`src/rtl/lamp_conflict_monitor_if.sv`:
```
// Lamp bus between the traffic-light controller and anything that observes the lamps.
//   fm             flash-mode indication from the controller (1 = flashing, checks suspended)
//   grn1/ylw1/red1 direction-1 lamps
//   grn2/ylw2/red2 direction-2 lamps
// master: the controller driving the lamps; slave: a receiver such as the conflict monitor.
interface lamp_conflict_monitor_if;
  logic fm;
  logic grn1;
  logic ylw1;
  logic red1;
  logic grn2;
  logic ylw2;
  logic red2;

  modport master (
    output fm,
    output grn1,
    output ylw1,
    output red1,
    output grn2,
    output ylw2,
    output red2
  );

  modport slave (
    input fm,
    input grn1,
    input ylw1,
    input red1,
    input grn2,
    input ylw2,
    input red2
  );
endinterface

```
`src/rtl/lamp_conflict_monitor.sv`:
```
// Independent safety checker on the intersection lamp bus. It tracks the phase sequence of
// both directions, latches the first unsafe or illegal condition with a code and counts
// completed direction-1 signal cycles. There is no path back into the controller.
//
// Ports:
//   ck          clock, all state on the rising edge
//   clr         synchronous active-high reset, discards all state including a latched fault
//   lamps       lamp bus (slave modport): fm and the six lamps
//   fault       sticky fault flag
//   fault_code  code of the first fault: 1 conflict, 2 skip, 3 short yellow, 4 multi, 5 dark
//   ph1, ph2    tracked phase per direction: 0 unknown, 1 green, 2 yellow, 3 red
//   cycles      completed direction-1 cycles (legal red->green moves), saturating
//
// Pipeline: the lamps and fm are registered first; phases, counters and faults update from
// those registers, so a lamp change on the pins shows on the outputs two edges later.
module lamp_conflict_monitor #(
  parameter int unsigned MIN_YLW  = 2,
  parameter int unsigned MAX_DARK = 3,
  parameter int unsigned CNT_W    = 8,
  parameter int unsigned CYC_W    = 8
) (
  input  logic                   ck,
  input  logic                   clr,
  lamp_conflict_monitor_if.slave lamps,
  output logic                   fault,
  output logic [2:0]             fault_code,
  output logic [1:0]             ph1,
  output logic [1:0]             ph2,
  output logic [CYC_W-1:0]       cycles
);

  typedef enum logic [1:0] {
    PhUnk = 2'd0,
    PhGrn = 2'd1,
    PhYlw = 2'd2,
    PhRed = 2'd3
  } phase_e;

  localparam logic [CNT_W-1:0] CntMax  = {CNT_W{1'b1}};
  localparam logic [CNT_W-1:0] CntOne  = CNT_W'(1);
  localparam logic [CNT_W-1:0] MinYlw  = CNT_W'(MIN_YLW);
  localparam logic [CNT_W-1:0] MaxDark = CNT_W'(MAX_DARK);
  localparam logic [CYC_W-1:0] CycMax  = {CYC_W{1'b1}};
  localparam logic [CYC_W-1:0] CycOne  = CYC_W'(1);

  // Stage 1: raw lamp capture, {grn, ylw, red} per direction.
  logic       fm_q;
  logic [2:0] gyr_q [2];

  // Stage 2: tracking state.
  phase_e           ph_q     [2];
  phase_e           ph_d     [2];
  logic [CNT_W-1:0] dwell_q  [2];
  logic [CNT_W-1:0] dwell_d  [2];
  logic [CNT_W-1:0] dark_q   [2];
  logic [CNT_W-1:0] dark_d   [2];
  logic             fault_q;
  logic             fault_d;
  logic [2:0]       code_q;
  logic [2:0]       code_d;
  logic [CYC_W-1:0] cycles_q;
  logic [CYC_W-1:0] cycles_d;

  // Per-direction decode of the registered lamps.
  phase_e col      [2];  // PhUnk when not exactly one lamp is lit
  logic   multi    [2];
  logic   dark_now [2];

  // Fault conditions seen this cycle, indexed by fault code.
  logic [5:1] hit;

  function automatic phase_e decode_colour(input logic [2:0] gyr);
    phase_e c;
    unique case (gyr)
      3'b100:  c = PhGrn;
      3'b010:  c = PhYlw;
      3'b001:  c = PhRed;
      default: c = PhUnk;
    endcase
    return c;
  endfunction

  function automatic logic legal_move(input phase_e from, input phase_e to);
    return ((from == PhGrn) && (to == PhYlw)) ||
           ((from == PhYlw) && (to == PhRed)) ||
           ((from == PhRed) && (to == PhGrn));
  endfunction

  always_comb begin
    for (int d = 0; d < 2; d++) begin
      col[d]      = decode_colour(gyr_q[d]);
      // Clearing the lowest set bit leaves something only if two or more lamps are lit.
      multi[d]    = (gyr_q[d] & (gyr_q[d] - 3'd1)) != 3'd0;
      dark_now[d] = gyr_q[d] == 3'd0;
    end
  end

  // Next-state for phase trackers, counters and the fault latch.
  always_comb begin
    ph_d     = ph_q;
    dwell_d  = dwell_q;
    dark_d   = dark_q;
    cycles_d = cycles_q;
    fault_d  = fault_q;
    code_d   = code_q;
    hit      = '0;

    if (fm_q) begin
      // Flashing: forget the sequence, keep any latched fault.
      for (int d = 0; d < 2; d++) begin
        ph_d[d]    = PhUnk;
        dwell_d[d] = '0;
        dark_d[d]  = '0;
      end
    end else begin
      // Conflict looks at raw lamps so a green+yellow multi still conflicts with a green.
      hit[1] = (gyr_q[0][2] | gyr_q[0][1]) & (gyr_q[1][2] | gyr_q[1][1]);

      for (int d = 0; d < 2; d++) begin
        if (multi[d]) begin
          hit[4] = 1'b1;
        end

        if (dark_now[d]) begin
          if (dark_q[d] != CntMax) begin
            dark_d[d] = dark_q[d] + CntOne;
          end
          if (dark_d[d] == MaxDark) begin
            hit[5] = 1'b1;
          end
        end else begin
          dark_d[d] = '0;
        end

        if (col[d] != PhUnk) begin
          if (ph_q[d] == PhUnk) begin
            // Acquisition: take the first valid colour without a sequence check.
            ph_d[d]    = col[d];
            dwell_d[d] = CntOne;
          end else if (col[d] == ph_q[d]) begin
            if (dwell_q[d] != CntMax) begin
              dwell_d[d] = dwell_q[d] + CntOne;
            end
          end else begin
            if (!legal_move(ph_q[d], col[d])) begin
              hit[2] = 1'b1;
            end
            if ((ph_q[d] == PhYlw) && (col[d] == PhRed) && (dwell_q[d] < MinYlw)) begin
              hit[3] = 1'b1;
            end
            ph_d[d]    = col[d];
            dwell_d[d] = CntOne;
          end
        end
      end

      if ((ph_q[0] == PhRed) && (col[0] == PhGrn) && (cycles_q != CycMax)) begin
        cycles_d = cycles_q + CycOne;
      end

      // First fault wins; within a cycle the lowest code wins.
      if (!fault_q && (hit != '0)) begin
        fault_d = 1'b1;
        if (hit[1]) begin
          code_d = 3'd1;
        end else if (hit[2]) begin
          code_d = 3'd2;
        end else if (hit[3]) begin
          code_d = 3'd3;
        end else if (hit[4]) begin
          code_d = 3'd4;
        end else begin
          code_d = 3'd5;
        end
      end
    end
  end

  always_ff @(posedge ck) begin
    if (clr) begin
      fm_q     <= 1'b0;
      fault_q  <= 1'b0;
      code_q   <= 3'd0;
      cycles_q <= '0;
      for (int d = 0; d < 2; d++) begin
        gyr_q[d]   <= 3'd0;
        ph_q[d]    <= PhUnk;
        dwell_q[d] <= '0;
        dark_q[d]  <= '0;
      end
    end else begin
      fm_q     <= lamps.fm;
      gyr_q[0] <= {lamps.grn1, lamps.ylw1, lamps.red1};
      gyr_q[1] <= {lamps.grn2, lamps.ylw2, lamps.red2};
      fault_q  <= fault_d;
      code_q   <= code_d;
      cycles_q <= cycles_d;
      for (int d = 0; d < 2; d++) begin
        ph_q[d]    <= ph_d[d];
        dwell_q[d] <= dwell_d[d];
        dark_q[d]  <= dark_d[d];
      end
    end
  end

  assign fault      = fault_q;
  assign fault_code = code_q;
  assign ph1        = ph_q[0];
  assign ph2        = ph_q[1];
  assign cycles     = cycles_q;

endmodule

```
`src/flat_wrapper.sv`:
```
// flat-port wrapper written by rule: the top's interface ports become plain ports
module lamp_conflict_monitor_flat 
#(
  parameter int unsigned MIN_YLW  = 2,
  parameter int unsigned MAX_DARK = 3,
  parameter int unsigned CNT_W    = 8,
  parameter int unsigned CYC_W    = 8
)
  (ck, clr, fault, fault_code, ph1, ph2, cycles, lamps_fm, lamps_grn1, lamps_ylw1, lamps_red1, lamps_grn2, lamps_ylw2, lamps_red2);
  lamp_conflict_monitor_if lamps_i ();
  input  logic ck;
  input  logic clr;
  output logic fault;
  output logic [2:0] fault_code;
  output logic [1:0] ph1;
  output logic [1:0] ph2;
  output logic [CYC_W-1:0] cycles;
  input wire logic [$bits(lamps_i.fm)-1:0] lamps_fm;
  input wire logic [$bits(lamps_i.grn1)-1:0] lamps_grn1;
  input wire logic [$bits(lamps_i.ylw1)-1:0] lamps_ylw1;
  input wire logic [$bits(lamps_i.red1)-1:0] lamps_red1;
  input wire logic [$bits(lamps_i.grn2)-1:0] lamps_grn2;
  input wire logic [$bits(lamps_i.ylw2)-1:0] lamps_ylw2;
  input wire logic [$bits(lamps_i.red2)-1:0] lamps_red2;
  assign lamps_i.fm = lamps_fm;
  assign lamps_i.grn1 = lamps_grn1;
  assign lamps_i.ylw1 = lamps_ylw1;
  assign lamps_i.red1 = lamps_red1;
  assign lamps_i.grn2 = lamps_grn2;
  assign lamps_i.ylw2 = lamps_ylw2;
  assign lamps_i.red2 = lamps_red2;
  lamp_conflict_monitor #(.MIN_YLW(MIN_YLW), .MAX_DARK(MAX_DARK), .CNT_W(CNT_W), .CYC_W(CYC_W)) u_core (.ck(ck), .clr(clr), .lamps(lamps_i), .fault(fault), .fault_code(fault_code), .ph1(ph1), .ph2(ph2), .cycles(cycles));
endmodule
```
`config.mk`:
```
export PLATFORM = asap7
export DESIGN_NAME = lamp_conflict_monitor_flat
export DESIGN_NICKNAME = d
export VERILOG_FILES = /design/src/rtl/lamp_conflict_monitor_if.sv /design/src/rtl/lamp_conflict_monitor.sv /design/src/flat_wrapper.sv
export SDC_FILE = /design/constraint.sdc
export NUM_CORES = 1
export LEC_CHECK = 0
export BUFFER_PORTS_ARGS = -buffer_cell BUFx3_ASAP7_75t_R
export CAP_MARGIN = 30
export CORE_AREA = 2 2 10.9 15.4
export CORNER = BC
export CTS_BUF_LIST = BUFx2_ASAP7_75t_R BUFx4_ASAP7_75t_R BUFx8_ASAP7_75t_R
export DETAILED_ROUTE_END_ITERATION = 8
export DIE_AREA = 0 0 12.9 17.4
export PLACE_DENSITY_LB_ADDON = 0.08
export SLEW_MARGIN = 20
export SYNTH_ARGS = -nofsm -noshare
export SYNTH_HDL_FRONTEND = slang
export SYNTH_SLANG_ARGS = --single-unit
```
`constraint.sdc`:
```
# times in ps, capacitances in fF
create_clock -name ck -period 300 [get_ports ck]
set_clock_uncertainty 5 [all_clocks]
set_input_delay 60 -clock ck [delete_from_list [all_inputs] [get_ports ck]]
set_output_delay 60 -clock ck [all_outputs]
set_load 0.5 [all_outputs]
```
### After elaboration in Yosys (flattened, before gate mapping)

Memory sizes are Yosys's and may differ from the RTL's.
Cells that the tools add are included.

| cells by class | value |
|---|---|
| add/sub/neg operators | 7 |
| multipliers | 0 |
| divide/modulo/power cells | 0 |
| order comparisons | 2 |
| eq/ne operators | 31 |
| shift operators | 0 |
| mux-type cells | 46 |
| bitwise logic cells | 10 |
| reductions and logical operators | 33 |

Operators with widths:

| kind | count |
|---|---|
| $mux W8 | 12 |
| $add A8 B1 Y8 const B | 5 |
| $ne A8 B8 Y1 const B | 5 |
| $mux W2 | 11 |
| $eq A2 B2 Y1 const B | 8 |
| $eq A8 B2 Y1 const B | 2 |
| $lt A8 B2 Y1 const B | 2 |
| $mux W1 | 16 |
| $mux W3 | 5 |
| $pmux W2 S3 | 2 |
| $reduce_and A2 Y1 | 6 |
| $logic_and A1 B1 Y1 | 10 |
| $eq A2 B1 Y1 const B | 4 |
| $and A3 B3 Y3 | 2 |
| $eq A3 B1 Y1 const B | 2 |
| $eq A3 B2 Y1 const B | 2 |
| $eq A3 B3 Y1 const B | 2 |
| $logic_not A3 Y1 | 2 |
| $ne A3 B2 Y1 const B | 2 |
| $reduce_bool A3 Y1 | 2 |
| $reduce_or A3 Y1 | 2 |
| $sub A3 B1 Y3 const B | 2 |
| $reduce_bool A5 Y1 | 1 |
| $eq A2 B2 Y1 | 2 |
| 9 further kinds | 20 |

| word-level totals | value |
|---|---|
| flip-flop bits (word level) | 49 |
| latch bits | 0 |
| RAM bits | 6 |
| bits in read-only memories | 0 |
| input port bits | 9 |
| output and inout port bits | 16 |
| word-level logic and storage cells | 140 |
| memories kept | 1 |

Memory list:

| name | words | bits a word | read ports | clocked after memory_dff | write ports | RTL line | text |
|---|---|---|---|---|---|---|---|
| u_core.gyr_q | 2 | 3 | 2 | 0 | 2 | lamp_conflict_monitor.sv:48 | `logic [2:0] gyr_q [2];` |

### Logic depth before layout (Yosys ltp)

Gate-level depths: netlist of the first run.
An unclocked memory read counts as a cell.

| logic depth | value |
|---|---|
| word-level depth | 19 |
| depth in mapped cells | 8 |
| depth with buffers taken out | 6 |

### Least setup slack after synthesis of the first run

OpenSTA, ideal clock, no wires.

| timing path | value |
|---|---|
| path kind | reg-to-reg |
| from | register u_core.dwell_q[1] (netlist name) |
| to | register u_core.dwell_q[1] (netlist name) |
| setup time | 15.1 ps |
| arrival time | 188.8 ps |
| data required time | 279.9 ps |
| path slack | 91.1 ps |
| stages on the path, launching flop included | 7 |
| buffers on the path | 0 |
| clock period less this slack | 208.9 ps |
| path through | DFFHQNx1 -> OR5x1 -> OR3x2 -> NOR2x1 -> OA21x2 -> OA31x2 -> OA21x2 |

| between the ends | value |
|---|---|
| longest elaborated chain between the ends | 4 |
| elaborated cells between the ends (all ways) | 7 |
| those cells by class | add/sub (1); eq/ne (2); mux (3); reduce/logical (1) |

Ends and longest elaborated chain:

| item | RTL line | text |
|---|---|---|
| from (decl) | lamp_conflict_monitor.sv:53 | `logic [CNT_W-1:0] dwell_q [2];` |
| from (signal, indexed assignment) | lamp_conflict_monitor.sv:200 | `dwell_q[d] <= dwell_d[d];` |
| $add A8 B1 Y8 | lamp_conflict_monitor.sv:142 | `dwell_d[d] = dwell_q[d] + CntOne;` |
| $mux W8 | lamp_conflict_monitor.sv:141 | `if (dwell_q[d] != CntMax) begin` |
| $mux W8 | lamp_conflict_monitor.sv:140 | `end else if (col[d] == ph_q[d]) begin` |
| $mux W8 | lamp_conflict_monitor.sv:136 | `if (ph_q[d] == PhUnk) begin` |

Several ways; a longest one is shown, not always the timed one. The select of a mux whose other input is x is not followed.
A chain may end at the register's enable or synchronous reset.

==> results.md, run 1 <==
- Area of the mapped netlist: 44.4 um2
- Grt peak-use layer: M3
- M4 global-route usage: approximately 1.5%
- Synth Register Bits: 55
- Worst EP required: between 300 and 400 ps
- Post-Synthesis Cells: between 300 and 400
- Root Buffer: BUFx4
- Worst-margin pin slew: roughly 72 ps
- Drt drc: 0
- DR iter-0 viols: 52
- Final setup TNS: 0 ps
- Die H: around 17 um
- Total GRT Usage: ~4.6%
- Wire length of the first global-routing pass: approximately 1400 um
- Hold Buf Count CTS: 0
- Die area: approximately 220 um2
- Detailed Routing Iterations Pass 1: 3
- CTS max path bufs: 2
- GR Util M2: 8.74%
- DPL Wire Length: about 620 um
- Async set-reset flop share out of synthesis: 0%
- Synth Flop Type: DFFHQNx1
- Crit path max-delay cell type: DFFHQNx1
- Worst hold start: clr
- Vias in the first global route: 2,946
- GRT overflow: 0
- Kind of critical path: reg -> reg
- Avg Cell Area, Syn: 0.127 um2
- Setup crit end kind: flip-flop
- Syn nets: about 360
- Register-to-register setup slack: a little over 70 ps
- Top-Level Pins: 25
- Critical R2R Launch: u_core.gyr_q[0][1]
- Final period utilization: 76.2%
- Relative max-transition margin: 77.4%
- R2R depth: 6
- Largest net degree at the start of global routing: 23
- RSZ-0062 raised after global routing: no
- Hold depth: 2
- CTS tree: built
- Status: finished, final reports clean
- Clock transition at path regs: about 24 ps
- Crit path DAT: 262 ps
- Crit-path most repeated cell: OR3x1
- Nets: approximately 380
- VDD IR max: 3.34 mV
- Routed wire length: 837 um
- Post-cts sizing count: 0
- Warnings from Yosys: 1
- Max Freq: roughly 4400 MHz
- CP Cell Sequence: NAND2x1 > OR5x1 > OR3x1 > OR3x1 > XNOR2x2 > AND2x2
- Shortest period the worst path allows: between 200 and 250 ps
- Hold Crit Endpoint: u_core.cycles[7]
- Most common cell after layout, fill and taps aside: DFFHQNx1
- GR Layer Usage M3: a little over a tenth
- CP max stage delay: ~65 ps
- Core area: 116 um2
- Commonest cells after routing, fill and taps aside: DFFHQNx1, INVx1, OA21x2, BUFx3, AND3x1
- Die X: ~13 um
- PortBufs: 24
- Row count: around 50
- Count of different cell masters after synthesis: 35
- Final Max Tran Viols: 0
- H-tree levels: 2
- MaxCap Viol Count: 0
- Vias: 3,022
- Static leakage: 31.0 nW
- RD Place Congestion: around 0.53
- Layout area overhead: 10.0%
- TritonCTS buffer count: 5
- Critical-path maximum fanout: 11
- Antenna diode count: 0
- Worst hold-check path type: in -> reg
- Final count of negative-setup-slack endpoints: 0
- R2R Path End: u_core.cycles[6]
- Post-synthesis sequential area ratio: a little over a third
- PwrDens: roughly 10,000 nW/um2
- Via density: between 6 and 7
- Final Total Pwr: 0.000509 W
- Fin. Hold Viols: 0
- Filler cells: ~630
- Startpoint types: flip-flop
- Clock Latency Late Sink: roughly 46 ps
- Post-CTS Setup Inserts: 0
- Routed wire per std cell: around 1.8 um
- Remaining antenna violation count: 0
- Initial Util: a little under two fifths
- Clk sinks: 55
- Share of post-route cells with drive strength above 1: a little over a third
- Hold WS: between 15 and 20 ps
sequential cells by signal, summed over array words and instances (netlist names):
name and count:
u_core.ph1 2, u_core.dark_q 16, u_core.cycles 8, u_core.fault_code 3
u_core.ph2 2, u_core.fault 1, u_core.dwell_q 16, u_core.fm_q 1
u_core.gyr_q 6
cell type report:
class                      instances  area (um2)  area share (%)
inverter                          47        2.07            4.24
clock buffer                       6       0.583            1.19
sequential                        55        16.0            32.8
tap                               98        2.86            5.85
clock inverter                     2       0.146           0.299
timing repair buffer              25        2.19            4.48
multi-input combinational        233        24.9            51.1
per-layer routing:
layer,vias to the layer above,routed length [um]
M7,-,0
M6,0,0
M5,0,16
M4,18,40
M3,90,460
M2,1649,320
M1,1265,-
report_power, final:
group	internal, W	switching [W]
clock network	0.0000484	0.0000923
logic	0.0000350	0.0000357
registers	0.000284	0.0000140
per-stage QoR:
step	cell area, um2	utilization, %	cells	setup slack (ps)
6_report	48.8	41.9	466	71.3
5_1_grt	48.8	41.9	466	62.6
4_1_cts	48.8	41.9	466	69.1
3_5_place_dp	48.1	41.3	458	67.8
3_3_place_gp	48.1	41.3	458	70.0
2_1_floorplan	44.4	-	350	91.1
cells in the mapped netlist (8+ instances only):
cell      number  area (um2)
AND2x2        21        1.84
AND3x1        24        2.10
AND4x1         9       0.919
AND5x1         8       0.933
AO21x1        11       0.962
DFFHQNx1      55        16.0
INVx1         46        2.01
NAND2x1       22        1.92
NOR2x1         9       0.787
OA211x2       16        1.87
OA21x2        25        2.55
OA31x2         8        1.75
OAI21x1       10        1.17
OR3x1         19        1.66
cells by family after synthesis:
kind of cell | count (synthesis) | synth area share, %
compound gates | 87 | 24.0
simple gates | 138 | 29.3
buf+inv | 62 | 7.65
flops | 55 | 36.1
xor+xnor | 8 | 2.89
worst max path at each step:
stage / startpoint / end / slack [ps] / depth (start not counted)
3_3_place_gp: u_core.gyr_q[0][1] / u_core.cycles[6] / 70 / 6
3_5_place_dp: u_core.gyr_q[0][1] / u_core.cycles[6] / 68 / 6
2_1_floorplan: u_core.dwell_q[1] / u_core.dwell_q[1] / 91 / 6
4_1_cts: u_core.gyr_q[0][1] / u_core.cycles[6] / 69 / 6
6_report: u_core.gyr_q[0][1] / u_core.cycles[6] / 71 / 6
5_1_grt: u_core.gyr_q[0][1] / u_core.cycles[6] / 63 / 6
worst max-delay path, delay by kind of cell (launching register included):
| kind | cells | cell delay (ps) |
|---|---|---|
| xor+xnor | 1 | 21 |
| simple gates | 5 | 130 |
| flops | 1 | 65 |
Note: power is estimated with default switching activity, not from simulation.
==> run 2: changes to the inputs <==
--- a/config.mk
+++ b/config.mk
@@ -5,13 +5,14 @@
 export SDC_FILE = /design/constraint.sdc
 export NUM_CORES = 1
 export LEC_CHECK = 0
+export ABC_AREA = 1
 export BUFFER_PORTS_ARGS = -buffer_cell BUFx3_ASAP7_75t_R
 export CAP_MARGIN = 30
-export CORE_AREA = 2 2 10.9 15.4
+export CORE_AREA = 2 2 11.2 15.9
 export CORNER = BC
 export CTS_BUF_LIST = BUFx2_ASAP7_75t_R BUFx4_ASAP7_75t_R BUFx8_ASAP7_75t_R
 export DETAILED_ROUTE_END_ITERATION = 8
-export DIE_AREA = 0 0 12.9 17.4
+export DIE_AREA = 0 0 13.2 17.9
 export PLACE_DENSITY_LB_ADDON = 0.08
 export SLEW_MARGIN = 20
 export SYNTH_ARGS = -nofsm -noshare
==> constraint.sdc (replaced) <==
# times in ps, capacitances in fF
create_clock -name ck -period 210 [get_ports ck]
set_clock_uncertainty 5 [all_clocks]
set_input_delay 42 -clock ck [delete_from_list [all_inputs] [get_ports ck]]
set_output_delay 42 -clock ck [all_outputs]
set_load 0.5 [all_outputs]
==> run 2 against run 1 <==
  * The run now ends with negative setup slack unresolved
  * Area after synthesis up 7.6%
  * Clock power grew 35%
  * Final cell count grew 38%
  * Core utilization rose by 10 points
  * Highest routed layer unchanged
  * Combinational power rose to 4.0 times the previous value
  * First-iteration DRC count decreased by 29%
  * Power rose by 76%
  * Synthesized cell count up 14%
  * Clock-buffer cell count is 1 higher
  * Largest power group unchanged
  * Global-route usage up 0.28 points
  * Sequential share of layout area is 7.8 points lower
==> results.md, run 2 <==
- Core area: roughly 120 um2
- H-tree levels: 2
- Vias in the first global route: 3,658
- Wire length of the first global-routing pass: around 1500 um
- Drt drc: 0
- Leading area contributor after synthesis: DFFHQNx1
- Largest net degree at the start of global routing: 17
- Die X: 13.2 um
- Clock Latency Late Sink: 45 ps
- Placed Instances: slightly above 600
- Final Max Tran Viols: 0
- Static leakage: ~47 nW
- Critical R2R Launch: u_core.gyr_q[0][4]
- Max Freq: around 4300 MHz
- Kind of critical path: reg -> reg
- Clock transition at path regs: 22 ps
- Worst setup margin: -24.6 ps
- Die area: ~240 um2
- Count leader, synth: INVx1
- PwrDens: about 14,000 nW/um2
- Synth cell count leaders: INVx1, DFFHQNx1, NAND2x1
- Top-Level Pins: 25
- Startpoint types: flip-flop
- Commonest cells after routing, fill and taps aside: BUFx3, INVx1, DFFHQNx1
- Via density: about 5.5
- Final count of negative-setup-slack endpoints: 24
- VDD IR max: 4.19 mV
- Share of post-route cells with drive strength above 1: a little under half
- Relative max-transition margin: a little under three quarters
- Count of different cell masters after synthesis: 30
- DR iter-0 viols: 37
- Ranking of synthesized cells by area: DFFHQNx1, NAND2x1, NOR2x1
- Nets: between 500 and 600
- Area of the mapped netlist: 47.7 um2
- CTS max path bufs: 2
- Non-filler cells, final: roughly 640
- Worst-margin pin slew: 89.7 ps
- Most common cell after layout, fill and taps aside: BUFx3
- PortBufs: 24
- Shortest period the worst path allows: approximately 230 ps
- MaxCap Viol Count: 0
- GRT overflow: 0
- Avg Cell Area, Syn: between 0.1 and 0.15 um2
- Layout area overhead: 34.5%
- Async set-reset flop share out of synthesis: 0%
- Worst hold-check path type: in -> reg
- Post-synthesis sequential area ratio: between 30% and 40%
- Die H: between 15 and 20 um
- Syn nets: between 400 and 500
- Antenna diode count: 0
- CP startpoint: u_core.gyr_q[0][4]
- Warnings from Yosys: 1
- Setup crit end kind: flip-flop
- Worst hold start: lamps_grn1
- Critical-path maximum fanout: 6
- TritonCTS buffer count: 5
- Initial Util: about two fifths
- Top cell type's share of synthesized area: between 30 and 40%
- CP max stage delay: about 57 ps
- CTS tree: built
- Clk sinks: 55
- Crit path max-delay cell type: DFFHQNx2
- RSZ-0062 raised after global routing: yes
- DPL Wire Length: approximately 760 um
- Synth Register Bits: 55
- Root Buffer: BUFx4
- Dpl ws: -27.9 ps
- Status: complete, but fails checks
- Post-Synthesis Cells: 400
- Fin. Hold Viols: 0
- CP Cell Sequence: OAI21x1 > NOR2x1 > XOR2x2 > NOR2x2 > BUFx3 > AO21x2 > NAND2x2 > AO21x1 > AND3x1
- Total GRT Usage: roughly 4.8%
- Row count: 50
- Detailed Routing Iterations Pass 1: 2
- Crit path DAT: between 200 and 300 ps
- Routed wire per std cell: between 1 and 1.5 um
- Synth Flop Type: DFFHQNx1
- Worst EP required: approximately 240 ps
- Remaining antenna violation count: 0
- Failing checks: negative setup slack
- RD Place Congestion: about 0.52
- Final period utilization: 112%
- Vias: roughly 3,500
- Post-Route Utilization: about 52%
- Routed wire length: about 900 um
run 2: what timing repair did:
item	4_1_cts	5_1_grt
pin swaps	14	7
gates cloned	1	0
hold buffers	4	2
endpoints found under the setup margin	27	29
setup buffers	5	3
resized for setup	11	8
endpoints found under the hold margin	5	2
run 2: power by group:
part	switching [W]	total (W)	leakage [nW]	internal, W
Sequential	0.0000131	0.000426	9.16	0.000412
Combinational	0.000134	0.000283	37.3	0.000149
Clock	0.000120	0.000190	0.468	0.0000700
run 2: logic make-up after synthesis:
logic type	after synthesis	share of synthesized area, %
and+or+nand+nor	186	38.2
buffers and inverters	77	8.22
AOI/OAI and AO/OA	76	17.9
DFF	55	33.6
xor gates and xnor gates	6	2.02
run 2: worst max-delay path: cells and delay by family (launching register included):
| family | cells | cell delay, ps |
|---|---|---|
| DFF | 1 | 57 |
| AOI/OAI and AO/OA | 3 | 62 |
| and+or+nand+nor | 4 | 57 |
| buffers and inverters | 1 | 14 |
| xor gates and xnor gates | 1 | 29 |
run 2: per-stage QoR:
| step | TNS (ps) | hold WS [ps] | power [W] | instance area (um2) |
|---|---|---|---|---|
| after global placement | -501 | 32.4 | 0.000701 | 61.5 |
| after CTS | -419 | 0.678 | 0.000897 | 63.4 |
| after global routing | -612 | 0.313 | 0.000929 | 64.2 |
| after floorplan | -337 | 31.0 | 0.000617 | 48.1 |
| after detailed placement | -556 | 32.2 | 0.000703 | 61.5 |
| final | -435 | 1.75 | 0.000899 | 64.2 |
run 2: final timing paths:
check                       endpoint  slack, ps  cells after the start
setup reg to reg   u_core.dwell_q[5]        -25                      9
hold reg to reg         u_core.fault         32                      1
hold / removal    u_core.gyr_q[0][2]          2                      2
setup / recovery   u_core.dwell_q[5]        -25                      9
run 2: layer usage:
metal / routed length (um) / global-route usage, % / up-vias
M5: 17 / 1.16 / 0
M2: 324 / 8.42 / 1879
M6: 0 / 0 / 0
M3: 529 / 12.1 / 78
M1: - / - / 1554
M7: 0 / 0 / -
M4: 31 / 1.21 / 21
run 2: area by class of cell:
type	count	area, um2
well taps	100	2.92
clock buffers	7	0.656
repair buffers	141	12.7
fillers	710	59.0
inverters	69	3.12
multi-input cells	269	28.7
flip-flops and latches	55	16.1
==> run 3: changes to the inputs <==
--- a/config.mk
+++ b/config.mk
@@ -5,14 +5,13 @@
 export SDC_FILE = /design/constraint.sdc
 export NUM_CORES = 1
 export LEC_CHECK = 0
-export ABC_AREA = 1
 export BUFFER_PORTS_ARGS = -buffer_cell BUFx3_ASAP7_75t_R
 export CAP_MARGIN = 30
-export CORE_AREA = 2 2 11.2 15.9
+export CORE_AREA = 2 2 9.4 13.3
 export CORNER = BC
 export CTS_BUF_LIST = BUFx2_ASAP7_75t_R BUFx4_ASAP7_75t_R BUFx8_ASAP7_75t_R
 export DETAILED_ROUTE_END_ITERATION = 8
-export DIE_AREA = 0 0 13.2 17.9
+export DIE_AREA = 0 0 11.4 15.3
 export PLACE_DENSITY_LB_ADDON = 0.08
 export SLEW_MARGIN = 20
 export SYNTH_ARGS = -nofsm -noshare
==> run 3 against run 2 <==
  * The flow now finishes without violations
  * Clock power grew 2%
  * Largest power group unchanged
  * Critical path depth shrank 3
  * Non-clock buffer count shrank 69
  * Fmax grew 16%
  * Sequential share of layout area grew 5.6 points
  * Power shrank 18%
  * Global-route usage grew 0.84 points
  * First-iteration DRC count grew 84%
  * Register-to-register slack gained 32 ps
  * Final cell count shrank 23%
  * Worst hold slack gained 11 ps
  * Core utilization grew 12 points
==> results.md, run 3 (synthesis results as in run 1) <==
- Status: finished, final reports clean
- Total GRT Usage: under 10%
- TritonCTS buffer count: 5
- Fin. Hold Viols: 0
- Die area: 174 um2
- Hold depth: 3
- Shortest period the worst path allows: between 200 and 250 ps
- Via density: between 6 and 7
- PortBufs: 24
- Row count: approximately 40
- Post-cts sizing count: 0
- Worst-margin pin slew: 60.9 ps
- Final period utilization: between 90% and 100%
- Worst setup margin: 6.99 ps
- Startpoint types: flip-flop
- Share of post-route cells with drive strength above 1: between 40% and 50%
- RD Place Congestion: roughly 0.56
- Vias in the first global route: around 3,100
- R2R Path End: u_core.dwell_q[4]
- R2R depth: 6
- Core area: about 80 um2
- Crit path max-delay cell type: DFFHQNx1
- Final Cell Area: between 50 and 60 um2
- Die H: about 15 um
- DPL Wire Length: roughly 640 um
- MaxCap Viol Count: 0
- Die X: 11.4 um
- Final Max Tran Viols: 0
- CTS tree: built
- Hold Crit Endpoint: u_core.gyr_q[0][5]
- Dpl ws: just under 5 ps
- Crit-path most repeated cell: OA21x2
- Drt drc: 0
- Worst EP required: ~240 ps
- Clock Latency Late Sink: between 40 and 50 ps
- Max Freq: around 4900 MHz
- Register-to-register setup slack: approximately 7 ps
- H-tree levels: 2
- CP startpoint: u_core.dwell_q[3]
- Wire length on M2: approximately 280 um
- WL M4: ~39 um
- Crit path DAT: around 240 ps
- Routed wire length: between 800 and 900 um
- Post-CTS Setup Inserts: 0
- Layout area overhead: 18.0%
- Clk sinks: between 50 and 60
- Detailed Routing Iterations Pass 1: 4
- Placed Area: ~51 um2
- Nets: approximately 420
- Antenna diode count: 0
- Kind of critical path: reg -> reg
- Largest net degree at the start of global routing: 23
- Top-Level Pins: 25
- Vias: ~3,200
- Post-Route Utilization: between 60 and 70%
- CP max stage delay: between 40 and 50 ps
- Static leakage: ~36 nW
- Most common cell after layout, fill and taps aside: BUFx3
- Critical-path maximum fanout: 6
- Worst hold start: lamps_grn2
- Commonest cells after routing, fill and taps aside: BUFx3, DFFHQNx1, INVx1
- Final Total Pwr: approximately 0.00074 W
- CP Cell Sequence: OR5x1 > OR3x2 > NOR2x1 > OA21x2 > OA31x2 > OA21x2
- PwrDens: between 10,000 and 15,000 nW/um2
- Sequential cell area: around 16 um2
- Remaining antenna violation count: 0
- Setup crit end kind: flip-flop
- Critical R2R Launch: u_core.dwell_q[3]
- Final count of negative-setup-slack endpoints: 0
- CTS max path bufs: 2
- Root Buffer: BUFx4
- Filler cells: approximately 470
- Relative max-transition margin: 81.0%
- Routed wire per std cell: roughly 1.6 um
- RSZ-0062 raised after global routing: no
- VDD IR max: ~4.7 mV
- GRT overflow: 0
- Clock transition at path regs: roughly 23 ps
- Final setup TNS: 0 ps
- DR iter-0 viols: 68
- Crit path max-delay family: simple AND/OR/NAND/NOR gates
- M3 wire length: about 470 um
- Initial Util: 54.6%
- Wire length of the first global-routing pass: roughly 1300 um
- Footprint of the multi-input gates: approximately 25 um2
- Worst hold-check path type: in -> reg
- Worst Path Buf+Inv: 0
run 3: area by class of cell:
type	instances	share of cell area [%]
Clock buffer	5	0.975
Clock inverter	2	0.306
Inverter	47	3.95
Multi-Input combinational cell	233	47.6
Sequential cell	55	30.6
Tap cell	82	4.57
Timing Repair Buffer	72	11.9
run 3: worst max path at each step:
| stage | slack (ps) | cells after the start | end |
|---|---|---|---|
| final | 7 | 6 | u_core.dwell_q[4] |
| after floorplan | 1 | 6 | u_core.dwell_q[1] |
| after detailed placement | 5 | 6 | u_core.dwell_q[4] |
| after global placement | 8 | 6 | u_core.dwell_q[1] |
| after global routing | 3 | 6 | u_core.dwell_q[4] |
| after CTS | 8 | 6 | u_core.dwell_q[4] |
run 3: through the flow:
stage,std cells,hold slack [ps]
finish,496,12.5
global route,496,10.4
CTS,495,0.172
detailed placement,481,34.1
global placement,481,33.6
floorplan,350,32.3
run 3: worst register-to-register path, stage by stage, from the launching register on:
cell and delay (ps):
DFFHQNx1 49, OR5x1 38, OR3x2 29, NOR2x1 11, OA21x2 25, OA31x2 24, OA21x2 15
run 3: report_power, final:
part | internal, W | switching [W] | total (W) | leakage, nW
Sequential | 0.000405 | 0.0000118 | 0.000417 | 9.00
Combinational | 0.0000632 | 0.0000623 | 0.000126 | 26.8
Clock | 0.0000637 | 0.000130 | 0.000194 | 0.495
run 3: timing repair:
action                     CTS  global route
hold buffers                 7             1
hold endpoints to repair     8             1
setup endpoints to repair    0             0
run 3: metal layers:
| layer | part of all wire (%) | global-route usage, % | up-vias |
|---|---|---|---|
| M3 | 58 | 14.0 | 83 |
| M7 | 0 | 0 | - |
| M4 | 4.8 | 1.65 | 23 |
| M2 | 35 | 9.92 | 1725 |
| M5 | 2.0 | 1.66 | 0 |
| M6 | 0 | 0 | 0 |
| M1 | - | - | 1358 |
